===== src/rtl/sample_tx_fifo.sv =====
// Stereo sample FIFO between the FIR stage and the codec write port.
// Holds output until THRESH pairs are buffered, then streams while the codec is ready.
module sample_tx_fifo #(
    parameter int W      = 16,
    parameter int DEPTH  = 8,
    parameter int THRESH = 4,
    localparam int PW    = $clog2(DEPTH),
    localparam int LW    = PW + 1
) (
    input  logic          ck,
    input  logic          rst,
    input  logic [W-1:0]  in_left,
    input  logic [W-1:0]  in_right,
    input  logic          in_valid,
    input  logic          write_ready,
    output logic          write,
    output logic [23:0]   writedata_left,
    output logic [23:0]   writedata_right,
    output logic [LW-1:0] level,
    output logic          overflow,
    output logic          underrun,
    input  logic          clr_flags
);

    // state | meaning
    // FILL  | priming: collecting pairs, codec output held off
    // RUN   | streaming: pop one pair per codec-ready cycle
    typedef enum logic {FILL, RUN} state_t;

    state_t          state_q, state_d;
    logic [PW-1:0]   wr_ptr_q, wr_ptr_d;
    logic [PW-1:0]   rd_ptr_q, rd_ptr_d;
    logic [LW-1:0]   level_q, level_d;
    logic            overflow_q, overflow_d;
    logic            underrun_q, underrun_d;
    logic [2*W-1:0]  mem_q [DEPTH];

    logic            push;
    logic            pop;
    logic            drop;
    logic            starve;
    logic [W-1:0]    head_left;
    logic [W-1:0]    head_right;
    logic [23:0]     head_left24;
    logic [23:0]     head_right24;

    assign head_left  = mem_q[rd_ptr_q][2*W-1:W];
    assign head_right = mem_q[rd_ptr_q][W-1:0];

    // Left-justify into the 24-bit codec word; wider samples keep their MSBs.
    generate
        if (W >= 24) begin : g_trunc
            assign head_left24  = head_left[W-1 -: 24];
            assign head_right24 = head_right[W-1 -: 24];
        end else begin : g_pad
            assign head_left24  = {head_left,  {(24-W){1'b0}}};
            assign head_right24 = {head_right, {(24-W){1'b0}}};
        end
    endgenerate

    always_comb begin
        state_d    = state_q;
        pop        = (state_q == RUN) && write_ready && (level_q != '0);
        starve     = (state_q == RUN) && write_ready && (level_q == '0);
        push       = in_valid && ((level_q < LW'(DEPTH)) || pop);
        drop       = in_valid && !push;
        wr_ptr_d   = push ? wr_ptr_q + PW'(1) : wr_ptr_q;
        rd_ptr_d   = pop  ? rd_ptr_q + PW'(1) : rd_ptr_q;
        level_d    = level_q + LW'(push) - LW'(pop);
        overflow_d = drop   ? 1'b1 : (clr_flags ? 1'b0 : overflow_q);
        underrun_d = starve ? 1'b1 : (clr_flags ? 1'b0 : underrun_q);

        case (state_q)
            FILL: if (level_d >= LW'(THRESH)) state_d = RUN;
            RUN:  if (starve)                 state_d = FILL;
            default:                          state_d = FILL;
        endcase
    end

    always_ff @(posedge ck or negedge rst) begin
        if (!rst) begin
            state_q    <= FILL;
            wr_ptr_q   <= '0;
            rd_ptr_q   <= '0;
            level_q    <= '0;
            overflow_q <= 1'b0;
            underrun_q <= 1'b0;
        end else begin
            state_q    <= state_d;
            wr_ptr_q   <= wr_ptr_d;
            rd_ptr_q   <= rd_ptr_d;
            level_q    <= level_d;
            overflow_q <= overflow_d;
            underrun_q <= underrun_d;
        end
    end

    // Storage needs no reset: pointers and level define what is valid.
    always_ff @(posedge ck) begin
        if (push) mem_q[wr_ptr_q] <= {in_left, in_right};
    end

    assign write           = pop;
    assign writedata_left  = pop ? head_left24  : 24'd0;
    assign writedata_right = pop ? head_right24 : 24'd0;
    assign level           = level_q;
    assign overflow        = overflow_q;
    assign underrun        = underrun_q;

endmodule


===== config.mk =====
export PLATFORM = asap7
export DESIGN_NAME = sample_tx_fifo
export DESIGN_NICKNAME = d
export VERILOG_FILES = /design/src/rtl/sample_tx_fifo.sv
export SDC_FILE = /design/constraint.sdc
export NUM_CORES = 1
export LEC_CHECK = 0
export BUFFER_PORTS_ARGS = -buffer_cell BUFx4_ASAP7_75t_R
export CORE_MARGIN = 1.5
export CORE_UTILIZATION = 46
export CORNER = BC
export CTS_CLUSTER_DIAMETER = 5
export DETAILED_ROUTE_END_ITERATION = 10
export GPL_TIMING_DRIVEN = 0
export PLACE_DENSITY = 0.68
export SYNTH_ARGS = -nofsm -noshare
export SYNTH_HDL_FRONTEND = slang
export SYNTH_SLANG_ARGS = --single-unit

===== constraint.sdc =====
# times in ps, capacitances in fF
create_clock -name ck -period 245 [get_ports ck]
set_input_delay 0 -clock ck [delete_from_list [all_inputs] [get_ports ck]]
set_output_delay 0 -clock ck [all_outputs]
set_load 5 [all_outputs]

Yosys cells after proc, flatten, opt, wreduce, memory -nomap -nowiden
Memory sizes are Yosys's and may differ from the RTL's.
Cells that the tools add are included.
{"block": "word_totals", "reg_bits": 13, "memories": 1, "input_bits": 37, "word_cells": 35, "ram_bits": 256, "output_inout_bits": 55}
{"memory": "mem_q", "words": 8, "width": 32, "rd": 1, "rd_clocked_by_memory_dff": 0, "write_ports": 1, "line": "36", "text": "logic [2*W-1:0] mem_q [DEPTH];"}
{"block": "classes", "order_cmp": 2, "n_reduce_logical": 11, "add_sub_neg": 4, "mux": 10, "bitwise": 1}
{"operator": "$mux W24", "n": 2}
{"operator": "$mux W1", "n": 7}
{"operator": "$add A3 B1 Y3 const B", "n": 2}
{"operator": "$logic_and A1 B1 Y1", "n": 5}
{"operator": "$add A4 B1 Y4", "n": 1}
{"operator": "$ge A4 B3 Y1 const B", "n": 1}
{"operator": "$logic_not A4 Y1", "n": 1}
{"operator": "$lt A4 B4 Y1 const B", "n": 1}
{"operator": "$reduce_bool A2 Y1", "n": 2}
{"operator": "$reduce_bool A4 Y1", "n": 1}
{"operator": "$sub A4 B1 Y4", "n": 1}
{"operator": "$pmux W1 S2", "n": 1}
{"operator": "$logic_not A1 Y1", "n": 1}
{"operator": "$logic_or A1 B1 Y1", "n": 1}
{"operator": "$not A1 Y1", "n": 1}

Depth between registers and ports, before layout
Gate-level depths: netlist of the first run.
{"block": "logic_depth", "ltp_word": 9, "depth_mapped": 11}

Worst setup path after synthesis of the first run
Ideal clock, no wire load.
{"block": "synth_timing", "path_kind": "flip-flop to flip-flop", "startpoint": "register level_q[3], in the netlist level[3]", "endpoint": "register state_q", "period_less_slack_ps": 274.4, "stages_incl_launch_ff": 12, "arrival_ps": 259.4, "setup_slack_ps": -29.4, "required_time_ps": 229.9, "path_cell_list": "DFFASRHQNx1 -> AND4x1 -> OR3x2 -> NOR2x1 -> AO21x1 -> NAND2x1 -> FAx1 -> XNOR2x2 -> XNOR2x2 -> NOR2x1 -> OA211x2 -> AOI21x1"}
{"block": "synth_between", "elab_chain_len": 9, "elab_cells_between_ends": 13, "cone_classes": "add/sub: 2; order compare: 2; mux: 3; reduce/logical: 6"}
{"item": "start, declared", "line": "33", "text": "logic [LW-1:0] level_q, level_d;"}
{"item": "start signal, assigned", "line": "92", "text": "level_q <= level_d;"}
{"item": "parallel branches: the longest is 5 deep, another holds $lt A4 B4 Y1"}
{"item": "$sub A4 B1 Y4 *", "line": "69", "text": "level_d = level_q + LW'(push) - LW'(pop);"}
{"item": "named net level_d[2]", "line": "33"}
{"item": "$ge A4 B3 Y1 *", "line": "74", "text": "FILL: if (level_d >= LW'(THRESH)) state_d = RUN;"}
{"item": "$mux W1 *", "line": "74"}
{"item": "$pmux W1 S2 *", "line": "73", "text": "case (state_q)"}
{"item": "named net state_d", "line": "30", "text": "state_t state_q, state_d;"}
{"item": "end signal, assigned", "line": "89", "text": "state_q <= state_d;"}
{"item": "end, declared", "line": "30"}
Mark *: on every way through the listed nets, which the timed path passes.
A chain may end at the register's enable or synchronous reset.

Final worst setup path of the first run
{"block": "layout_timing", "startpoint": "register rd_ptr_q[1]", "endpoint": "output port writedata_right[18]"}
{"block": "layout_between", "elab_chain_len": 2}
{"item": "start, declared", "line": "32", "text": "logic [PW-1:0] rd_ptr_q, rd_ptr_d;"}
{"item": "start signal, assigned", "line": "91", "text": "rd_ptr_q <= rd_ptr_d;"}
{"item": "$mem_v2 Z8 W32"}
{"item": "$mux W24", "line": "105", "text": "assign writedata_right = pop ? head_right24 : 24'd0;"}
{"item": "end, declared", "line": "18", "text": "output logic [23:0] writedata_right,"}
No other way between the ends.

==> impl_metrics.json, run 1 <==
{
  "yosysSeqAreaShare": 0.4353,
  "core_area_um2": 391.7,
  "place_hpwl_um": 2906,
  "syn2layout_area_growth_pct": 26.76,
  "power_density_mw_per_mm2": 48030,
  "io_buffers": 74,
  "endpoint": "writedata_right[18]",
  "worstPathMaxFanout": 6,
  "startpoint_type": "flop",
  "reg2reg_slack_ps": -16,
  "place_congestion": 0.5561,
  "fin_skew_ps": 3.792,
  "path_cells": "BUFx6f > INVx6 > BUFx12f > BUFx12f > NAND2x2 > OA211x2 > OR4x1 > AND2x2 > BUFx6f",
  "syn-cell-area_um2": 182.8,
  "die-area_um2": 526.0,
  "cts.htree.levels": 2,
  "holdCritPathClass": "input pin to flop",
  "numCtsBuffers": 42,
  "startpoint": "rd_ptr_q[1]",
  "fp-row-count": 73,
  "synthFlopType": "DFFHQNx1",
  "regArea_um2": 79.58,
  "violations": "negative setup slack",
  "start_util": 0.4668,
  "grt_max_degree": 14,
  "synth-seq-cells": 269,
  "reg2reg_from": "level[1]",
  "nNetsFinal": 1826,
  "arrival_ps": 282,
  "timing.final.ws_setup_ps": -37.01,
  "fin_area_um2": 231.7,
  "max_stage_delay_ps": 43,
  "end_kind": "output pin",
  "min_period_over_period": 1.151,
  "ys_types": 31,
  "wirelength_um": 4604,
  "grt.total_usage": 0.1014,
  "syn_inst": 1411,
  "multi_input_area_um2": 84.52,
  "slew_viol_final": 0,
  "synth.top_cell.area_share": 0.4083,
  "routedWlPerCell_um": 2.342,
  "cp.required_ps": 245,
  "die_w_um": 22.94,
  "cp_slowest_cell": "DFFASRHQNx1",
  "dieHeight_um": 22.94,
  "dr.pass1.iters": 4,
  "worst-r2r-cell-count": 11,
  "hold_viol": 0,
  "drt-initial-drc-count": 206,
  "grt_pass1_vias": 12667,
  "clkSlewWorstSetupHoldPaths_ps": 12,
  "cts_tree": "done",
  "irDropWorstVdd_mv": 11.41,
  "diodes": 0,
  "r2r-end": "state_q",
  "post-route-min-period_ps": 282.0,
  "clk_latency_ps": 74,
  "rsz0062_at_grt": "yes",
  "fmax_ghz": 3.546,
  "vias_per_cell": 7.058,
  "tightest_slew_ps": 45.10,
  "leakage_uw": 0.1570,
  "place_area_um2": 195.9,
  "drt.antenna.violating_nets": 0,
  "synth_area_leaders": "DFFHQNx1, NAND2x1, OA211x2",
  "stdcell_count": 1966,
  "ys_top_cells_by_count": "DFFHQNx1, NAND2x1, INVx1",
  "async_flop_share": 0.04833,
  "vias": 13877,
  "fillerInstances": 2000,
  "grt-ovfl-total": 0,
  "drive_gt1_frac": 0.4478,
  "grt_first_pass_wirelength_um": 6808,
  "cts-root-buf": "BUFx4",
  "drc_errors": 0,
  "relSlewSlack": 0.8591,
  "dp.cells": 1658,
  "setup_violations": 33,
  "status": "finished, violations left",
  "cts_sinks": 269,
  "pin_count": 92,
  "crit_type": "flop to output pin",
  "synth_area_leader_cell": "DFFHQNx1",
  "yosysWarnings": 1,
  "clockBufferDepth": 3,
  "cap_violations": 0,
  "syn_avg_cell_area_um2": 0.1296
}
## flip-flops by register name, indices dropped and copies added (netlist names)
| name | count |
|---|---|
| overflow | 1 |
| state_q | 1 |
| underrun | 1 |
| wr_ptr_q | 3 |
| rd_ptr_q | 3 |
| mem_q | 256 |
| level | 4 |
## stage by stage
step                hold slack, ps    util  total power [uW]  setup slack [ps]  setup TNS [ps]
global placement             9.454  0.5001              8427            -33.32          -33.32
finish                       2.868  0.5917             11130            -37.01          -927.1
floorplan                   -16.90       -              7695            -23.13          -23.13
CTS                        0.08078  0.5771             10710            -42.73           -1246
global route              -0.03503  0.5917             11440            -46.61           -1268
detailed placement           9.118  0.5001              8454            -37.46          -37.46
## placed cells by master (no fill, tap or decap), types with 3 or more instances in the layout
master	synthesis	layout
BUFx2	50	231
AO21x1	134	133
INVx3	0	6
AND5x1	4	4
TIEHIx1	1	13
DFFHQNx1	256	256
OR5x1	4	4
NOR2x1	133	131
BUFx12f	12	24
BUFx24	0	5
INVx1	143	141
NAND2x2	0	5
XNOR2x2	7	7
OA211x2	129	129
OA21x2	127	127
BUFx4	0	46
BUFx4f	0	14
AND2x2	37	34
BUFx6f	20	64
DFFASRHQNx1	13	13
CKINVDCx5p33	0	3
INVx5	0	5
NAND2x1	256	251
OR4x1	32	32
BUFx8	0	40
BUFx3	35	61
AND2x4	0	3
TIELOx1	1	16
## area by class of cell
class	count	share of cell area
tie cells	29	0.005473
repair buffers	306	0.1182
well taps	146	0.01837
clock buffers	64	0.04895
clock inverters	12	0.007612
inverters	146	0.02837
plain buffers	117	0.06493
flip-flops and latches	269	0.3434
multi-input cells	877	0.3647
## logic make-up (layout without fill, tap and decap cells)
kind of cell             Yosys count  in the layout  synth area share
AND/OR/NAND/NOR                  473            473            0.2304
flip-flops                       269            269            0.4353
other                              2             29         0.0004785
adder cells (fa/ha/maj)            1              1          0.001117
XOR/XNOR                           8              8          0.007018
AO/OA/AOI/OAI                    395            395            0.2205
buffers and inverters            263            645            0.1052
## power breakdown
group / switching [uW] / leakage (uW) / total, uW / internal [uW]
sequential: 668 / 0.0395 / 3920 / 3250
combinational: 2240 / 0.107 / 5240 / 3000
clock: 738 / 0.0109 / 1970 / 1240
## repair_timing
item	4_1_cts	5_1_grt
setup buffers	12	5
gates resized for setup	44	136
hold buffers	204	1
gates cloned	0	10
endpoints found under the setup margin	34	34
pin swaps	6	47
hold endpoints to repair	282	2
## worst min-delay path by stage
stage,slack (ps),startpoint,depth (start not counted),end
final,3,in_left[0],6,mem_q[1][16]
after CTS,0.08,clr_flags,8,overflow
after detailed placement,9,rst,1,overflow
after global routing,-0.04,in_right[6],6,mem_q[0][6]
after floorplan,-17,rst,0,level[0]
after global placement,9,rst,1,overflow
## critical path, delay by kind of cell, from the launching register on
family	cells	cell delay, ps
buffers and inverters	5	75
and+or+nand+nor	3	50
DFF	1	43
AOI/OAI and AO/OA	1	27
## per-layer routing
layer	global-route usage	up-vias	share of wire	routed length, um
M7	0	-	0	0
M6	0	0	0	0
M5	0.02273	0	0.025	117
M4	0.02044	132	0.092	425
M3	0.2097	794	0.49	2244
M2	0.2387	7606	0.39	1816
M1	-	5345	-	-
No activity file was read; power rests on OpenSTA's default activity.
==> run 2, diff against run 1 <==
--- a/config.mk
+++ b/config.mk
@@ -6,7 +6,6 @@
 export NUM_CORES = 1
 export LEC_CHECK = 0
 export BUFFER_PORTS_ARGS = -buffer_cell BUFx4_ASAP7_75t_R
-export CORE_MARGIN = 1.5
 export CORE_UTILIZATION = 46
 export CORNER = BC
 export CTS_CLUSTER_DIAMETER = 5
==> run 2 against run 1 <==
Against the previous run:
- the run still ends with negative setup slack unresolved
- clock power down 7%
- worst setup slack worse by 0.13 ps
- core utilization shrank 0.86 points
- first-iteration DRC count is 17% higher
- cell area is 1.5% lower
- clock skew down 0.42 ps
- highest routed layer unchanged
==> impl_metrics.json, run 2 (synthesis gave the netlist of run 1 again) <==
{
  "grt_pass1_vias": 12490,
  "grt-ovfl-total": 0,
  "numCtsBuffers": 41,
  "cts.htree.levels": 2,
  "place_hpwl_um": 2846,
  "drt.antenna.violating_nets": 0,
  "clockBufferDepth": 3,
  "crit_type": "flop to output pin",
  "status": "finished, violations left",
  "io_buffers": 74,
  "grt_max_degree": 14,
  "cts-root-buf": "BUFx4",
  "largest_reg_flops": 256,
  "timing.final.ws_setup_ps": -37.15,
  "final_common_cell": "DFFHQNx1",
  "irDropWorstVdd_mv": 11.95,
  "end_kind": "output pin",
  "utilization": 0.5831,
  "top_register": "mem_q",
  "setup_violations": 33,
  "relSlewSlack": 0.8622,
  "drt-initial-drc-count": 241,
  "dr.pass1.iters": 3,
  "slew_viol_final": 0,
  "finalPower_uw": 10850,
  "fin_skew_ps": 3.374,
  "startpoint": "rd_ptr_q[0]",
  "grt_first_pass_wirelength_um": 6685,
  "violations": "negative setup slack",
  "drc_errors": 0,
  "core_area_um2": 391.7,
  "drive_gt1_frac": 0.4456,
  "cts_tree": "done",
  "reg2reg_from": "level[1]",
  "wirelength_um": 4535,
  "rsz0062_at_grt": "yes",
  "post-route-min-period_ps": 282.1,
  "fmax_ghz": 3.544,
  "cp.required_ps": 245,
  "vias": 13842,
  "hold_viol": 0,
  "leakage_uw": 0.1542,
  "fin_tns_setup_ps": -1033,
  "dieHeight_um": 21.94,
  "grt.total_usage": 0.1105,
  "stdcell_count": 1957,
  "arrival_ps": 282,
  "startpoint_type": "flop",
  "holdCritPathClass": "input pin to flop",
  "pin_count": 92,
  "routedWlPerCell_um": 2.317,
  "fillerInstances": 2091,
  "worstPathMaxFanout": 10,
  "tightest_slew_ps": 44.10,
  "dp.cells": 1658,
  "power_density_mw_per_mm2": 47520,
  "hold_start": "in_right[1]",
  "die-area_um2": 481.1,
  "clk_latency_ps": 73,
  "place_congestion": 0.5530,
  "nNetsFinal": 1822,
  "min_period_over_period": 1.152,
  "vias_per_cell": 7.073,
  "die_w_um": 21.94,
  "cts_sinks": 269,
  "cap_violations": 0,
  "diodes": 0,
  "dp_slack_ps": -34.96,
  "start_util": 0.4668,
  "syn2layout_area_growth_pct": 24.92,
  "layout_common_cells": "DFFHQNx1, NAND2x1, BUFx2",
  "fp-row-count": 73,
  "clkSlewWorstSetupHoldPaths_ps": 11
}
## run 2: per-stage QoR
| step | area [um^2] | hold slack [ps] |
|---|---|---|
| CTS | 223.5 | 0.1371 |
| global route | 228.4 | 0.3452 |
| floorplan | 184.1 | -16.90 |
| global placement | 195.9 | 9.252 |
| finish | 228.4 | 3.212 |
| detailed placement | 195.9 | 9.310 |
## run 2: final cells by class
type,count,area [um^2],area share
multi-input cells,877,84.52,0.3701
flip-flops and latches,269,79.58,0.3484
repair buffers,303,26.30,0.1152
plain buffers,117,14.49,0.06346
clock buffers,58,10.41,0.04558
inverters,146,6.561,0.02873
well taps,146,4.257,0.01864
tie cells,29,1.268,0.005554
clock inverters,12,0.9914,0.004341
## run 2: final timing paths
check	endpoint	slack (ps)	cells past startpoint
min reg2reg	mem_q[7][29]	45	2
min in group asynchronous	underrun	16	8
min	mem_q[3][1]	3	6
max in group asynchronous	rd_ptr_q[0]	213	8
max reg2reg	state_q	-10	11
max	writedata_right[16]	-37	7
## run 2: power by group
part           switching, uW  internal, uW
Combinational           2200          2900
Clock                    701          1140
Sequential               670          3250
## run 2: metal layers
| metal | global-route usage | wire [um] | up-vias |
|---|---|---|---|
| M2 | 0.2621 | 1807 | 7644 |
| M4 | 0.02431 | 411 | 106 |
| M3 | 0.2284 | 2220 | 760 |
| M5 | 0.02090 | 96 | 0 |
| M7 | 0 | 0 | - |
| M1 | - | - | 5332 |
| M6 | 0 | 0 | 0 |
## run 2: critical path, stage by stage, from the launching register on
cell and delay (ps):
DFFASRHQNx1 48, BUFx3 19, AND2x2 20, BUFx2 25, OA211x2 32, OR4x1 23, AND2x2 14, BUFx4 21
## run 2: what timing repair did
item | in CTS | in global routing
gates cloned | 0 | 8
hold buffers | 199 | 6
setup endpoints to repair | 34 | 34
setup buffers | 11 | 5
pin swaps | 6 | 49
endpoints found under the hold margin | 281 | 10
gates resized for setup | 33 | 96
==> run 3, diff against run 2 <==
--- a/config.mk
+++ b/config.mk
@@ -12,6 +12,7 @@
 export DETAILED_ROUTE_END_ITERATION = 10
 export GPL_TIMING_DRIVEN = 0
 export PLACE_DENSITY = 0.68
+export RECOVER_POWER = 25
 export SYNTH_ARGS = -nofsm -noshare
 export SYNTH_HDL_FRONTEND = slang
 export SYNTH_SLANG_ARGS = --single-unit
==> run 3 against run 2 <==
Against the previous run:
- the flow still finishes with violations (negative setup slack)
- combinational power hardly changed
- non-clock buffer count unchanged
- critical path depth did not move
- register-to-register slack improved by 2 ps
- sequential share of layout area up 0.16 points
- fmax down 0.20%
- via count shrank 0.35%
- core utilization is 0.27 points lower
- die area stayed put
- sequential power about the same
- critical path type unchanged
- largest cell class unchanged
- highest routed layer unchanged
==> impl_metrics.json, run 3 (synthesis gave the netlist of run 1 again) <==
{
  "grt_max_degree": 14,
  "irDropWorstVdd_mv": 11.95,
  "dieHeight_um": 21.94,
  "wl_m4_um": 402,
  "reg2reg_slack_ps": -8,
  "die_w_um": 21.94,
  "layout_common_cells": "BUFx2, DFFHQNx1, NAND2x1",
  "final_common_cell": "BUFx2",
  "slew_viol_final": 0,
  "tightest_slew_ps": 57.33,
  "routedWlPerCell_um": 2.318,
  "drt.antenna.violating_nets": 0,
  "r2r-end": "state_q",
  "wirelength_um": 4537,
  "vias": 13793,
  "diodes": 0,
  "relSlewSlack": 0.8208,
  "fmax_ghz": 3.537,
  "die-area_um2": 481.1,
  "drt-initial-drc-count": 226,
  "holdCritPathClass": "input pin to flop",
  "nNetsFinal": 1822,
  "status": "finished, violations left",
  "vias_per_cell": 7.048,
  "fp-row-count": 73,
  "m3_length_um": 2216,
  "io_buffers": 74,
  "grt-ovfl-total": 0,
  "setup_violations": 33,
  "utilization": 0.5804,
  "grt_pass1_vias": 12490,
  "cts-root-buf": "BUFx4",
  "drc_errors": 0,
  "start_util": 0.4668,
  "violations": "negative setup slack",
  "cts_tree": "done",
  "cap_violations": 0,
  "place_congestion": 0.5530,
  "cts_sinks": 269,
  "worst-r2r-cell-count": 11,
  "top_register": "mem_q",
  "syn2layout_area_growth_pct": 24.35,
  "place_area_um2": 195.9,
  "grt.total_usage": 0.1105,
  "reg2reg_from": "level[1]",
  "crit_type": "flop to output pin",
  "min_period_over_period": 1.154,
  "dp.cells": 1658,
  "dr.pass1.iters": 4,
  "drive_gt1_frac": 0.4445,
  "clkSlewWorstSetupHoldPaths_ps": 10,
  "core_area_um2": 391.7,
  "fin_tns_setup_ps": -1036,
  "place_hpwl_um": 2846,
  "worstPathMaxFanout": 10,
  "fin_skew_ps": 3.466,
  "fin_area_um2": 227.3,
  "pin_count": 92,
  "numCtsBuffers": 41,
  "rsz0062_at_grt": "yes",
  "timing.final.ws_setup_ps": -37.72,
  "clk_latency_ps": 73,
  "hold_start": "in_right[1]",
  "largest_reg_flops": 256,
  "hold_viol": 0,
  "grt_first_pass_wirelength_um": 6685,
  "cp.required_ps": 245,
  "stdcell_count": 1957,
  "power_density_mw_per_mm2": 47650,
  "end_kind": "output pin",
  "cts.htree.levels": 2,
  "post-route-min-period_ps": 282.7,
  "hold_depth": 6,
  "wl_m2_um": 1821,
  "startpoint_type": "flop",
  "clockBufferDepth": 3,
  "leakage_uw": 0.1523,
  "arrival_ps": 283,
  "hold-path-endpoint": "mem_q[0][1]"
}
[run 3: how the worst max path moves through the flow]
| stage | endpoint | cells after the start | start | slack, ps |
|---|---|---|---|---|
| after global routing | writedata_right[16] | 7 | rd_ptr_q[0] | -45 |
| after CTS | writedata_right[18] | 8 | rd_ptr_q[1] | -43 |
| final | writedata_right[16] | 7 | rd_ptr_q[0] | -38 |
| after floorplan | state_q | 11 | level[3] | -23 |
| after global placement | state_q | 11 | level[3] | -34 |
| after detailed placement | state_q | 11 | level[3] | -35 |
[run 3: area by class of cell]
| type | instances | area, um^2 |
|---|---|---|
| sequential | 269 | 79.58 |
| clock buffer | 58 | 10.41 |
| clock inverter | 12 | 0.9914 |
| tie | 29 | 1.268 |
| fill | 2107 | 164.3 |
| buffer | 117 | 13.63 |
| inverter | 146 | 6.517 |
| multi-input combinational | 877 | 84.51 |
| timing repair buffer | 303 | 26.17 |
| tap | 146 | 4.257 |
[run 3: critical path: stages, from the launching register on]
cell and delay, ps:
DFFASRHQNx1 48, BUFx3 19, AND2x2 19, BUFx2 24, OA211x2 33, OR4x1 23
AND2x2 14, BUFx4 21
[run 3: layer usage]
| layer | track usage | vias to the layer above | part of all wire |
|---|---|---|---|
| M3 | 0.2284 | 755 | 0.49 |
| M6 | 0 | 0 | 0 |
| M2 | 0.2621 | 7606 | 0.40 |
| M4 | 0.02431 | 100 | 0.089 |
| M5 | 0.02090 | 0 | 0.021 |
| M7 | 0 | - | 0 |
| M1 | - | 5332 | - |
[run 3: timing repair]
action | 4_1_cts | 5_1_grt
setup buffers | 11 | 5
pin swaps | 6 | 49
gates resized for setup | 33 | 96
setup endpoints to repair | 34 | 34
endpoints found under the hold margin | 281 | 10
hold buffers | 199 | 6
cloned | 0 | 8
[run 3: per-stage QoR]
step | hold slack [ps] | total power [uW] | worst slack (ps)
floorplan | -16.90 | 7695 | -23.13
global placement | 9.252 | 8425 | -33.52
detailed placement | 9.310 | 8448 | -34.96
CTS | 0.1371 | 10520 | -42.54
global route | 0.3452 | 11140 | -45.49
finish | 3.492 | 10830 | -37.72
[run 3: report_power, final]
part | switching (uW) | internal, uW
clock | 701 | 1140
sequential | 669 | 3250
combinational | 2200 | 2880
